### config.mk
export PLATFORM = ihp-sg13g2
export DESIGN_NAME = o_feature_store
export DESIGN_NICKNAME = d
export VERILOG_FILES = /design/src/rtl/o_feature_store.sv
export SDC_FILE = /design/constraint.sdc
export NUM_CORES = 1
export LEC_CHECK = 0
export BUFFER_PORTS_ARGS = -buffer_cell sg13g2_buf_4
export CORE_AREA = 20 20 247 250
export DETAILED_ROUTE_END_ITERATION = 8
export DIE_AREA = 0 0 267 270
export PLACE_DENSITY = 0.86
export SKIP_CTS_REPAIR_TIMING = 1
export SLEW_MARGIN = 20
export SYNTH_ARGS = -nofsm -noshare
export SYNTH_HDL_FRONTEND = slang
export SYNTH_SLANG_ARGS = --single-unit
export TNS_END_PERCENT = 20
### constraint.sdc
create_clock -name clk -period 1.68 [get_ports clk]
set_input_delay 0.336 -clock clk [delete_from_list [all_inputs] [get_ports clk]]
set_output_delay 0.336 -clock clk [all_outputs]
set_load 0.01 [all_outputs]
### src/rtl/o_feature_store.sv
// o_feature_store: streams lines from an on-chip output feature bank to consecutive external addresses.
// The output register plus one skid entry absorb sink backpressure without losing returning read data.
module o_feature_store #(
    parameter int DATA_BUS_WIDTH = 128,
    parameter int EXT_ADDR_WIDTH = 16,
    parameter int MEM_ADDR_WIDTH = 8,
    parameter int COUNT_WIDTH    = 8
) (
    input  logic                      clk,
    input  logic                      rst,
    input  logic                      store_enable,
    input  logic [MEM_ADDR_WIDTH-1:0] src_addr,
    input  logic [EXT_ADDR_WIDTH-1:0] dst_addr,
    input  logic                      mem_sel,
    input  logic [COUNT_WIDTH-1:0]    store_count,
    output logic                      busy,
    output logic                      store_done,
    output logic                      mem_rd_en,
    output logic [MEM_ADDR_WIDTH-1:0] mem_rd_addr,
    output logic                      mem_rd_sel,
    input  logic [DATA_BUS_WIDTH-1:0] mem_rd_data,
    output logic [DATA_BUS_WIDTH-1:0] o_data_bus_port,
    output logic [EXT_ADDR_WIDTH-1:0] o_feature_addr,
    output logic                      o_feature_wr_en,
    input  logic                      o_bus_ready
);
    typedef enum logic [1:0] {IDLE, STREAM, DONE} state_t;
    state_t                    state_q, state_d;
    logic [MEM_ADDR_WIDTH-1:0] rd_addr_q;
    logic                      sel_q;
    logic [COUNT_WIDTH-1:0]    rd_left_q, wr_left_q;
    logic [EXT_ADDR_WIDTH-1:0] addr_q, next_addr_q;
    logic [DATA_BUS_WIDTH-1:0] data_q, skid_q;
    logic                      out_v_q, skid_v_q, infl_q;
    logic                      accept, rd_en, out_load, start;
    logic [1:0]                occ;
    always_comb begin
        start    = state_q == IDLE && store_enable;
        accept   = out_v_q && o_bus_ready;
        occ      = {1'b0, out_v_q} + {1'b0, skid_v_q} + {1'b0, infl_q};
        // A full pipe may still issue when the head beat leaves this cycle
        rd_en    = state_q == STREAM && rd_left_q != '0 && (occ <= 2'd1 || (occ == 2'd2 && accept));
        out_load = (!out_v_q || accept) && (skid_v_q || infl_q);
        state_d  = start ? (store_count == '0 ? DONE : STREAM)
                 : (state_q == STREAM && accept && wr_left_q == COUNT_WIDTH'(1)) ? DONE
                 : state_q == DONE ? IDLE : state_q;
    end
    always_ff @(posedge clk) begin
        if (rst) begin
            state_q     <= IDLE;
            rd_addr_q   <= '0;
            sel_q       <= 1'b0;
            rd_left_q   <= '0;
            wr_left_q   <= '0;
            addr_q      <= '0;
            next_addr_q <= '0;
            data_q      <= '0;
            skid_q      <= '0;
            out_v_q     <= 1'b0;
            skid_v_q    <= 1'b0;
            infl_q      <= 1'b0;
        end else begin
            state_q <= state_d;
            if (start) begin
                rd_addr_q   <= src_addr;
                sel_q       <= mem_sel;
                rd_left_q   <= store_count;
                wr_left_q   <= store_count;
                next_addr_q <= dst_addr;
            end
            if (rd_en) begin
                rd_addr_q <= rd_addr_q + MEM_ADDR_WIDTH'(1);
                rd_left_q <= rd_left_q - COUNT_WIDTH'(1);
            end
            infl_q <= rd_en;
            if (accept) wr_left_q <= wr_left_q - COUNT_WIDTH'(1);
            if (out_load) begin
                data_q      <= skid_v_q ? skid_q : mem_rd_data;
                addr_q      <= next_addr_q;
                next_addr_q <= next_addr_q + EXT_ADDR_WIDTH'(1);
            end
            out_v_q <= out_load || (out_v_q && !accept);
            if (infl_q && (skid_v_q || !out_load)) skid_q <= mem_rd_data;
            skid_v_q <= infl_q ? (skid_v_q || !out_load) : (skid_v_q && !out_load);
        end
    end
    assign busy            = state_q != IDLE;
    assign store_done      = state_q == DONE;
    assign mem_rd_en       = rd_en;
    assign mem_rd_addr     = rd_addr_q;
    assign mem_rd_sel      = sel_q;
    assign o_data_bus_port = data_q;
    assign o_feature_addr  = addr_q;
    assign o_feature_wr_en = out_v_q;
endmodule

* After elaboration in Yosys (flattened, before gate mapping)
Index checks and enable logic that the tools add are counted.
Operators by class: muxes and demuxes 13, eq/ne operators 4, add/sub/neg operators 6, magnitude comparators 1, reduce and logical (&&, ||, !) cells 27
Operators with widths (count):
- 2-to-1 mux 128 bit | 1
- 2-to-1 mux 8 bit | 5
- 2-to-1 mux 16 bit | 2
- adder 16 x 1 -> 16 bit, second input constant | 1
- subtractor 8 x 1 -> 8 bit, second input constant | 2
- logical AND 1 bit | 11
- adder 8 x 1 -> 8 bit, second input constant | 1
- equality test 8 x 1 -> 1 bit, second input constant | 1
- zero test 8 bit | 1
- 2-to-1 mux 2 bit | 4
- nonzero test 2 bit | 4
- nonzero test 8 bit | 1
- logical OR 1 bit | 5
- equality test 2 bit, second input constant | 2
- zero test 1 bit | 3
- nonzero test 3 bit | 1
- adder 1 x 1 -> 2 bit | 1
- adder 2 x 1 -> 2 bit | 1
- equality test 2 x 1 -> 1 bit, second input constant | 1
- <= comparator 2 x 1 -> 1 bit, second input constant | 1
- zero test 2 bit | 1
- 2-to-1 mux 1 bit | 1
Word-level totals: output and inout port bits 157, register bits 318, bits of input ports 165, logic and storage cells 63

* Longest topological paths before layout
Gate-level depths: netlist of the first run.
depth after elaboration 7, mapped depth 9, depth with buffers taken out 6

* Least setup slack after synthesis of the first run
No wires, ideal clock.
kind input to register, from in o_bus_ready, to reg rd_addr_q[6], in the netlist mem_rd_addr[6], data required time 1554 ps, library setup time 126 ps, stages on the path 7, arrival time 1089 ps, setup slack 465 ps, path buffers 2, path through nor2b_1 > buf_2 > a21o_1 > buf_2 > nor4_1 > mux2_1 > a21oi_1
Between the ends: cells in the longest elaborated chain, start to end 5, elaborated cells on any way between the ends 6, classes of those cells mux (1); reduce/logical (5)
RTL lines:
- from (decl) | RTL line 25 | input logic o_bus_ready
- logical AND 1 bit * | RTL line 39 | accept = out_v_q && o_bus_ready;
- logical AND 1 bit * | RTL line 42 | rd_en = state_q == STREAM && rd_left_q != '0 && (occ <= 2'd1 || (occ == 2'd2 && accept));
- logical OR 1 bit * | RTL line 42
- logical AND 1 bit * | RTL line 42
- 2-to-1 mux 8 bit or nonzero test 2 bit (tied branches)
- to (signal assigned) | RTL line 65 | rd_addr_q <= src_addr;
- to (signal assigned) | RTL line 72 | rd_addr_q <= rd_addr_q + MEM_ADDR_WIDTH'(1);
- to (decl) | RTL line 29 | logic [MEM_ADDR_WIDTH-1:0] rd_addr_q;
Every way passes the cells marked *; elsewhere a longest branch is shown, timed or not. A chain may end at the register's enable or synchronous reset.

* Worst setup path after layout of the first run
from reg rd_left_q[1], to out mem_rd_en
Between the ends: cells in the longest elaborated chain, start to end 3
RTL lines:
- from (decl) | RTL line 31 | logic [COUNT_WIDTH-1:0] rd_left_q, wr_left_q;
- from (signal assigned) | RTL line 67 | rd_left_q <= store_count;
- from (signal assigned) | RTL line 73 | rd_left_q <= rd_left_q - COUNT_WIDTH'(1);
- nonzero test 8 bit | RTL line 42
- logical AND 1 bit (2 in a row) | RTL line 42
- to (decl) | RTL line 18 | output logic mem_rd_en,
No other way between the ends.

==> results of run 1 <==
[metal layers]
metal / GRT usage / up-vias / part of all wire
Metal5: 0 / - / 0.00018
Metal2: 0.309 / 6476 / 0.55
Metal4: 0.00379 / 2 / 0.041
Metal3: 0.169 / 392 / 0.41
Metal1: - / 7057 / -
[worst max-delay path: stages (launching register included)]
cell      delay (ns)
dfrbpq_1        0.23
nor4_2          0.26
a21oi_2         0.18
nand2_2         0.10
inv_4           0.06
buf_4           0.09
[worst max-delay path by stage]
stage / depth (start not counted) / end / startpoint / slack [ns]
floorplan: 7 / mem_rd_addr[6] / o_bus_ready / 0.46
detailed placement: 9 / skid_q[105] / o_bus_ready / -0.05
global route: 5 / mem_rd_en / state_q[0] / 0.007
finish: 5 / mem_rd_en / rd_left_q[1] / 0.11
CTS: 5 / mem_rd_en / rd_left_q[4] / -0.02
global placement: 9 / skid_q[104] / o_bus_ready / 0.04
[flip-flops by register name (all words and copies together) (netlist names)]
signal	flops
next_addr_q	16
wr_left_q	8
o_feature_addr	16
rd_left_q	8
infl_q	1
skid_v_q	1
state_q	2
mem_rd_sel	1
mem_rd_addr	8
o_data_bus_port	128
skid_q	128
o_feature_wr_en	1
[cells in the final DEF (no fill, tap or decap), types with 28 or more instances in the layout]
cell type	netlist	routed
a21oi_1	180	180
buf_1	86	160
buf_16	0	40
buf_2	42	28
buf_4	1	325
dfrbpq_1	318	318
mux2_1	137	137
nand2_1	319	319
nor2_1	290	290
nor3_1	137	137
tiehi	1	318
[cell families after synthesis]
logic type      count (synthesis)  synth area share
simple gates                  818             0.230
flops                         318             0.556
compound gates                241            0.0825
buf+inv                       142            0.0410
mux                           137            0.0887
xor+xnor                        3           0.00155
other cells                     1          0.000259
[stage by stage]
step           setup WS [ns]  std cells  TNS [ns]  utilization
6_report               0.110       2419         0        0.734
2_1_floorplan          0.465       1977         0            -
3_3_place_gp          0.0391       2365         0        0.693
3_5_place_dp         -0.0512       2366    -0.187        0.693
5_1_grt              0.00716       2419         0        0.734
4_1_cts              -0.0225       2416   -0.0225        0.733
[power breakdown]
group	switching, uW	internal, uW
combinational	845	805
sequential	173	10700
clock	2160	3850
total	3180	15400
[area by class of cell]
type / count / area, um2 / area share
clock buffers: 49 / 2030 / 0.0538
repair buffers: 524 / 6390 / 0.170
flip-flops and latches: 318 / 15600 / 0.413
inverters: 10 / 59.9 / 0.00159
clock inverters: 1 / 7.26 / 0.000193
tie cells: 318 / 2310 / 0.0612
multi-input cells: 1199 / 11300 / 0.300
==> summary.md, run 1 <==
| Metric | Value |
|---|---|
| FF-to-FF path depth | 9 |
| Actual slew at the worst max-slew pin | 0.381 ns |
| Bufs on Longest Clock Path | 3 |
| Critical Path RT | 1.34 ns |
| Count leader, synth | nand2_1 |
| Maximum vdd drop | 0.0170 V |
| Hpwl dp | 52.7 mm |
| Critical path fanouts, max | 8 |
| DR WL Metal4 | 2.67 mm |
| Pre-antenna DRT Iters | 5 |
| FF-to-FF End | o_data_bus_port[55] |
| Hold Path Class | in -> reg |
| Vias per std cell | 5.76 |
| Antenna violations before repair | 0 |
| Clock sinks | 318 |
| R2R Path Start | skid_v_q |
| Synth top area cells | dfrbpq_1 56%, mux2_1 8.9%, nand2_1 8.3% |
| RSZ-0062 raised after global routing | false |
| Post-Synthesis Cells | 1,660 |
| Vias in the first global route | 14.0k |
| Synth Register Bits | 318 |
| Largest area contributor in the netlist | dfrbpq_1 |
| Filler cells | 2,173 |
| Die area | 72,100 um2 |
| Max-fanout violation count | 0 |
| Worst hold path startpoint | mem_rd_data[25] |
| Hold Crit Endpoint | skid_q[25] |
| First-pass GRT wire length | 100 mm |
| Metal2 Routed Length | 35.9 mm |
| Fin Hold WS | 0.204 ns |
| Core Area | 51,400 um2 |
| Worst Setup Start Kind | register |
| FP Rows | 60 |
| Slew HR | 0.848 |
| Dominant synthesized flop cell | dfrbpq_1 |
| DIE HEIGHT | 270 um |
| IO buf count | 321 |
| Arr. time, crit path | 1.23 ns |
| PD cells | 492 nW/um2 |
| Register clock-pin slew on the reported worst setup and hold paths | 0.03 ns |
| DRC | 0 |
| Grt total ovfl | 0 |
| Synth-to-layout area growth | 34.4% |
| Clock H-tree levels | 3 |
| Antenna Nets Post-Route | 0 |
| Outcome | finished, final reports clean |
| Die X-Extent | 267 um |
| Diode count | 0 |
| Synth warn | 1 |
| Final Instance Area | 37,700 um2 |
| Initial DRC count | 666 |
| Tcrit/Tclk final | 0.934 |
| TritonCTS clock tree | done |
| Final WL | 65.5 mm |
| Register area share after synthesis | 0.556 |
| Post-route minimum period | 1.57 ns |
| Clock latency reported for the late side of the worst-skew pair | 0.31 ns |
| # IOs | 322 |
| Syn_area_per_cell | 16.9 um2 |
| Most frequent cells after synthesis | 319 x nand2_1, 318 x dfrbpq_1, 290 x nor2_1, 180 x a21oi_1 |
| CP Capture Type | output pin |
| Total GRT Usage | 0.116 |
| Clk root buf | buf_8 |
| Largest net degree at the start of global routing | 9 |
| WL Metal3 | 26.9 mm |
| Final Power | 18,500 uW |
| Final setup fails | 0 |
| Static leakage | 1.14 uW |
| Final net count | 2,585 |
| Tap cells | 0 |
| Top cell type's share of synthesized area | 0.556 |
| Total number of vias | 13.9k |
| Reg2Reg Setup Slack | 0.19 ns |
| Achievable Freq | 0.637 GHz |
| Initial core utilization | 0.546 |
| TritonCTS buffer count | 49 |
| Pins Over Slew Limit | 0 |
| Mapped Area | 28,000 um2 |
| Final Hold Viols | 0 |
| Clock Skew | 0.0104 ns |
| Layout cell share with drive strength beyond 1 | 0.177 |
| WL/cell | 27.1 um |
| Setup CP Type | reg -> out |
| Synth unique cells | 35 |
| RePlAce Congestion | 0.583 |
| MaxCap Viol Count | 0 |
| Placed cell area | 35,600 um2 |
| WHS Path Cells | 3 |
(Power assumes the default switching activity.)
==> run 2, diff against run 1 <==
ABC_AREA = 1   (was unset)
CORE_AREA = 20 20 245 248   (was 20 20 247 250)
DIE_AREA = 0 0 265 268   (was 0 0 267 270)
==> summary.md, run 2 <==
| Metric | Value |
|---|---|
| Reg2Reg Setup Slack | 0.07 ns |
| TritonCTS clock tree | done |
| Layout cell share with drive strength beyond 1 | 0.167 |
| Synth Register Bits | 318 |
| Synth unique cells | 30 |
| Initial DRC count | 755 |
| Total GRT Usage | 0.114 |
| Slowest CP cell | dfrbpq_2 |
| Final WL | 64.0 mm |
| Synth warn | 1 |
| Outcome | finished, final reports clean |
| RSZ-0062 raised after global routing | true |
| WL/cell | 24.6 um |
| Die area | 71,000 um2 |
| TritonCTS buffer count | 49 |
| Achievable Freq | 0.608 GHz |
| IO buf count | 321 |
| Critical Path, Cell by Cell | nor2_2 > nand2_2 > nor2_2 > inv_2 > nor2_2 > inv_2 > nor2_2 > inv_2 > nor2_2 > nand2b_1 > nand2_2 > inv_4 > buf_8 |
| Pre-CTS worst setup slack | 0.0140 ns |
| Initial core utilization | 0.550 |
| Synth top area cells | dfrbpq_1 57%, o21ai_1 14%, a21oi_1 10% |
| Critical Path RT | 1.34 ns |
| Synth-to-layout area growth | 36.8% |
| Tcrit/Tclk final | 0.980 |
| Tap cells | 0 |
| Final setup fails | 0 |
| Antenna Nets Post-Route | 0 |
| Hpwl dp | 50.8 mm |
| Most common cell after layout, fill and taps aside | o21ai_1 |
| Antenna violations before repair | 0 |
| Fin Hold WS | 0.193 ns |
| Pins Over Slew Limit | 0 |
| PD cells | 498 nW/um2 |
| FP Rows | 59 |
| Arr. time, crit path | 1.31 ns |
| Most Frequent Cell on Critical Path | nor2_2 |
| Mapped Area | 27,500 um2 |
| Bufs on Longest Clock Path | 3 |
| Clock Skew | 0.00915 ns |
| Die X-Extent | 265 um |
| Vias per std cell | 5.60 |
| Core Area | 50,100 um2 |
| Worst Setup Start Kind | register |
| # IOs | 322 |
| First-pass GRT wire length | 97.2 mm |
| CP top delay family | simple AND/OR/NAND/NOR gates |
| Multi-input gate area | 9320 um2 |
| Syn_area_per_cell | 15.3 um2 |
| Clock sinks | 318 |
| DIE HEIGHT | 268 um |
| Critical path fanouts, max | 4 |
| Diode count | 0 |
| CP Capture Type | output pin |
| Final Hold Viols | 0 |
| Vias in the first global route | 14.1k |
| Slowest stage delay, CP | 0.19 ns |
| Post-Synthesis Cells | 1,799 |
| Grt total ovfl | 0 |
| Slew HR | 0.861 |
| DRC | 0 |
| Clock H-tree levels | 3 |
| Static leakage | 1.08 uW |
| Most frequent cells after synthesis | 425 x o21ai_1, 318 x dfrbpq_1, 303 x a21oi_1, 298 x inv_1, 175 x nand2_1 |
| Pre-antenna DRT Iters | 4 |
| Max-fanout violation count | 0 |
| Setup ws final | 0.0343 ns |
| MaxCap Viol Count | 0 |
| Largest net degree at the start of global routing | 9 |
| Actual slew at the worst max-slew pin | 0.349 ns |
| Final net count | 2,772 |
| Clk root buf | buf_8 |
| Post-route minimum period | 1.65 ns |
| CP bufs+invs | 5 |
| Register clock-pin slew on the reported worst setup and hold paths | 0.03 ns |
| Sequential Area | 15,600 um2 |
| Total number of vias | 14.6k |
| Largest area contributor in the netlist | dfrbpq_1 |
| Hold Path Class | in -> reg |
| Clock latency reported for the late side of the worst-skew pair | 0.31 ns |
| Maximum vdd drop | 0.0169 V |
| RePlAce Congestion | 0.575 |
| Dominant synthesized flop cell | dfrbpq_1 |
| Commonest non-fill, non-tap cells in the layout | 425 x o21ai_1, 327 x buf_4, 318 x tiehi |
| Filler cells | 2,095 |
| Top cell type's share of synthesized area | 0.566 |
| Register area share after synthesis | 0.566 |
| Count leader, synth | o21ai_1 |
| Setup CP Type | reg -> out |
-- run 2: cell types whose count changed in the layout (fill, tap and decap cells not counted), sizes merged, moves of 6 or more --
| cell | previous run | this run |
|---|---|---|
| nand2 | 320 | 178 |
| nor2 | 293 | 43 |
| nor3 | 137 | 11 |
| mux2 | 137 | 1 |
| inv | 11 | 302 |
| nor4 | 12 | 2 |
| buf | 573 | 624 |
| a221oi | 11 | 5 |
| a21oi | 184 | 305 |
| a21o | 4 | 10 |
| o21ai | 24 | 425 |
-- run 2: final cells by class --
| type | count | area share |
|---|---|---|
| tie cells | 318 | 0.0613 |
| clock inverters | 1 | 0.000193 |
| repair buffers | 575 | 0.180 |
| multi-input cells | 1044 | 0.247 |
| flip-flops and latches | 318 | 0.414 |
| clock buffers | 49 | 0.0538 |
| inverters | 301 | 0.0438 |
-- run 2: stage by stage --
step / total power [uW] / std cells / cell area [um2] / setup TNS [ns] / util
6_report: 18700 / 2606 / 37700 / 0 / 0.752
5_1_grt: 19200 / 2606 / 37700 / -0.195 / 0.752
4_1_cts: 18700 / 2592 / 37500 / -0.195 / 0.749
3_5_place_dp: 12800 / 2542 / 35500 / 0 / 0.708
3_3_place_gp: 12700 / 2541 / 35500 / 0 / 0.708
2_1_floorplan: 11800 / 2116 / 29800 / 0 / -
-- run 2: logic make-up (layout without fill, tap and decap cells) --
| logic type | Yosys count | in the layout | share of synthesized area |
|---|---|---|---|
| buf+inv | 436 | 926 | 0.0964 |
| compound gates | 765 | 765 | 0.256 |
| simple gates | 269 | 269 | 0.0760 |
| xor+xnor | 9 | 9 | 0.00474 |
| mux | 1 | 1 | 0.000659 |
| other cells | 1 | 318 | 0.000264 |
| flops | 318 | 318 | 0.566 |
-- run 2: path summary, 6_finish.rpt --
kind,start,to,depth (start not counted)
worst min register to register,o_data_bus_port[33],o_data_bus_port[33],2
worst max-delay path,rd_left_q[1],mem_rd_en,13
worst max register to register,next_addr_q[0],next_addr_q[14],12
worst min-delay path,rst,rd_left_q[4],2
-- run 2: layer usage --
| metal | wire, um | track usage | vias up |
|---|---|---|---|
| Metal5 | 12 | 0 | - |
| Metal4 | 2860 | 0.00240 | 5 |
| Metal3 | 26200 | 0.167 | 515 |
| Metal2 | 34900 | 0.300 | 6589 |
| Metal1 | - | - | 7484 |
-- run 2: power by group --
part           switching, uW  internal (uW)
clock network           2120           3840
registers                170          10800
logic                    978            834
-- run 2: worst reg2reg max path, stage delays in order (launching register included) --
cell and delay [ns]:
dfrbpq_1 0.22, nand2_2 0.09, nor2b_2 0.09, nand4_1 0.20
nor3_2 0.18, nand3_1 0.13, buf_4 0.11, nor3_2 0.15
nand2_2 0.09, nand2_1 0.05, nand3_1 0.07, nand2_1 0.06
a21oi_2 0.05
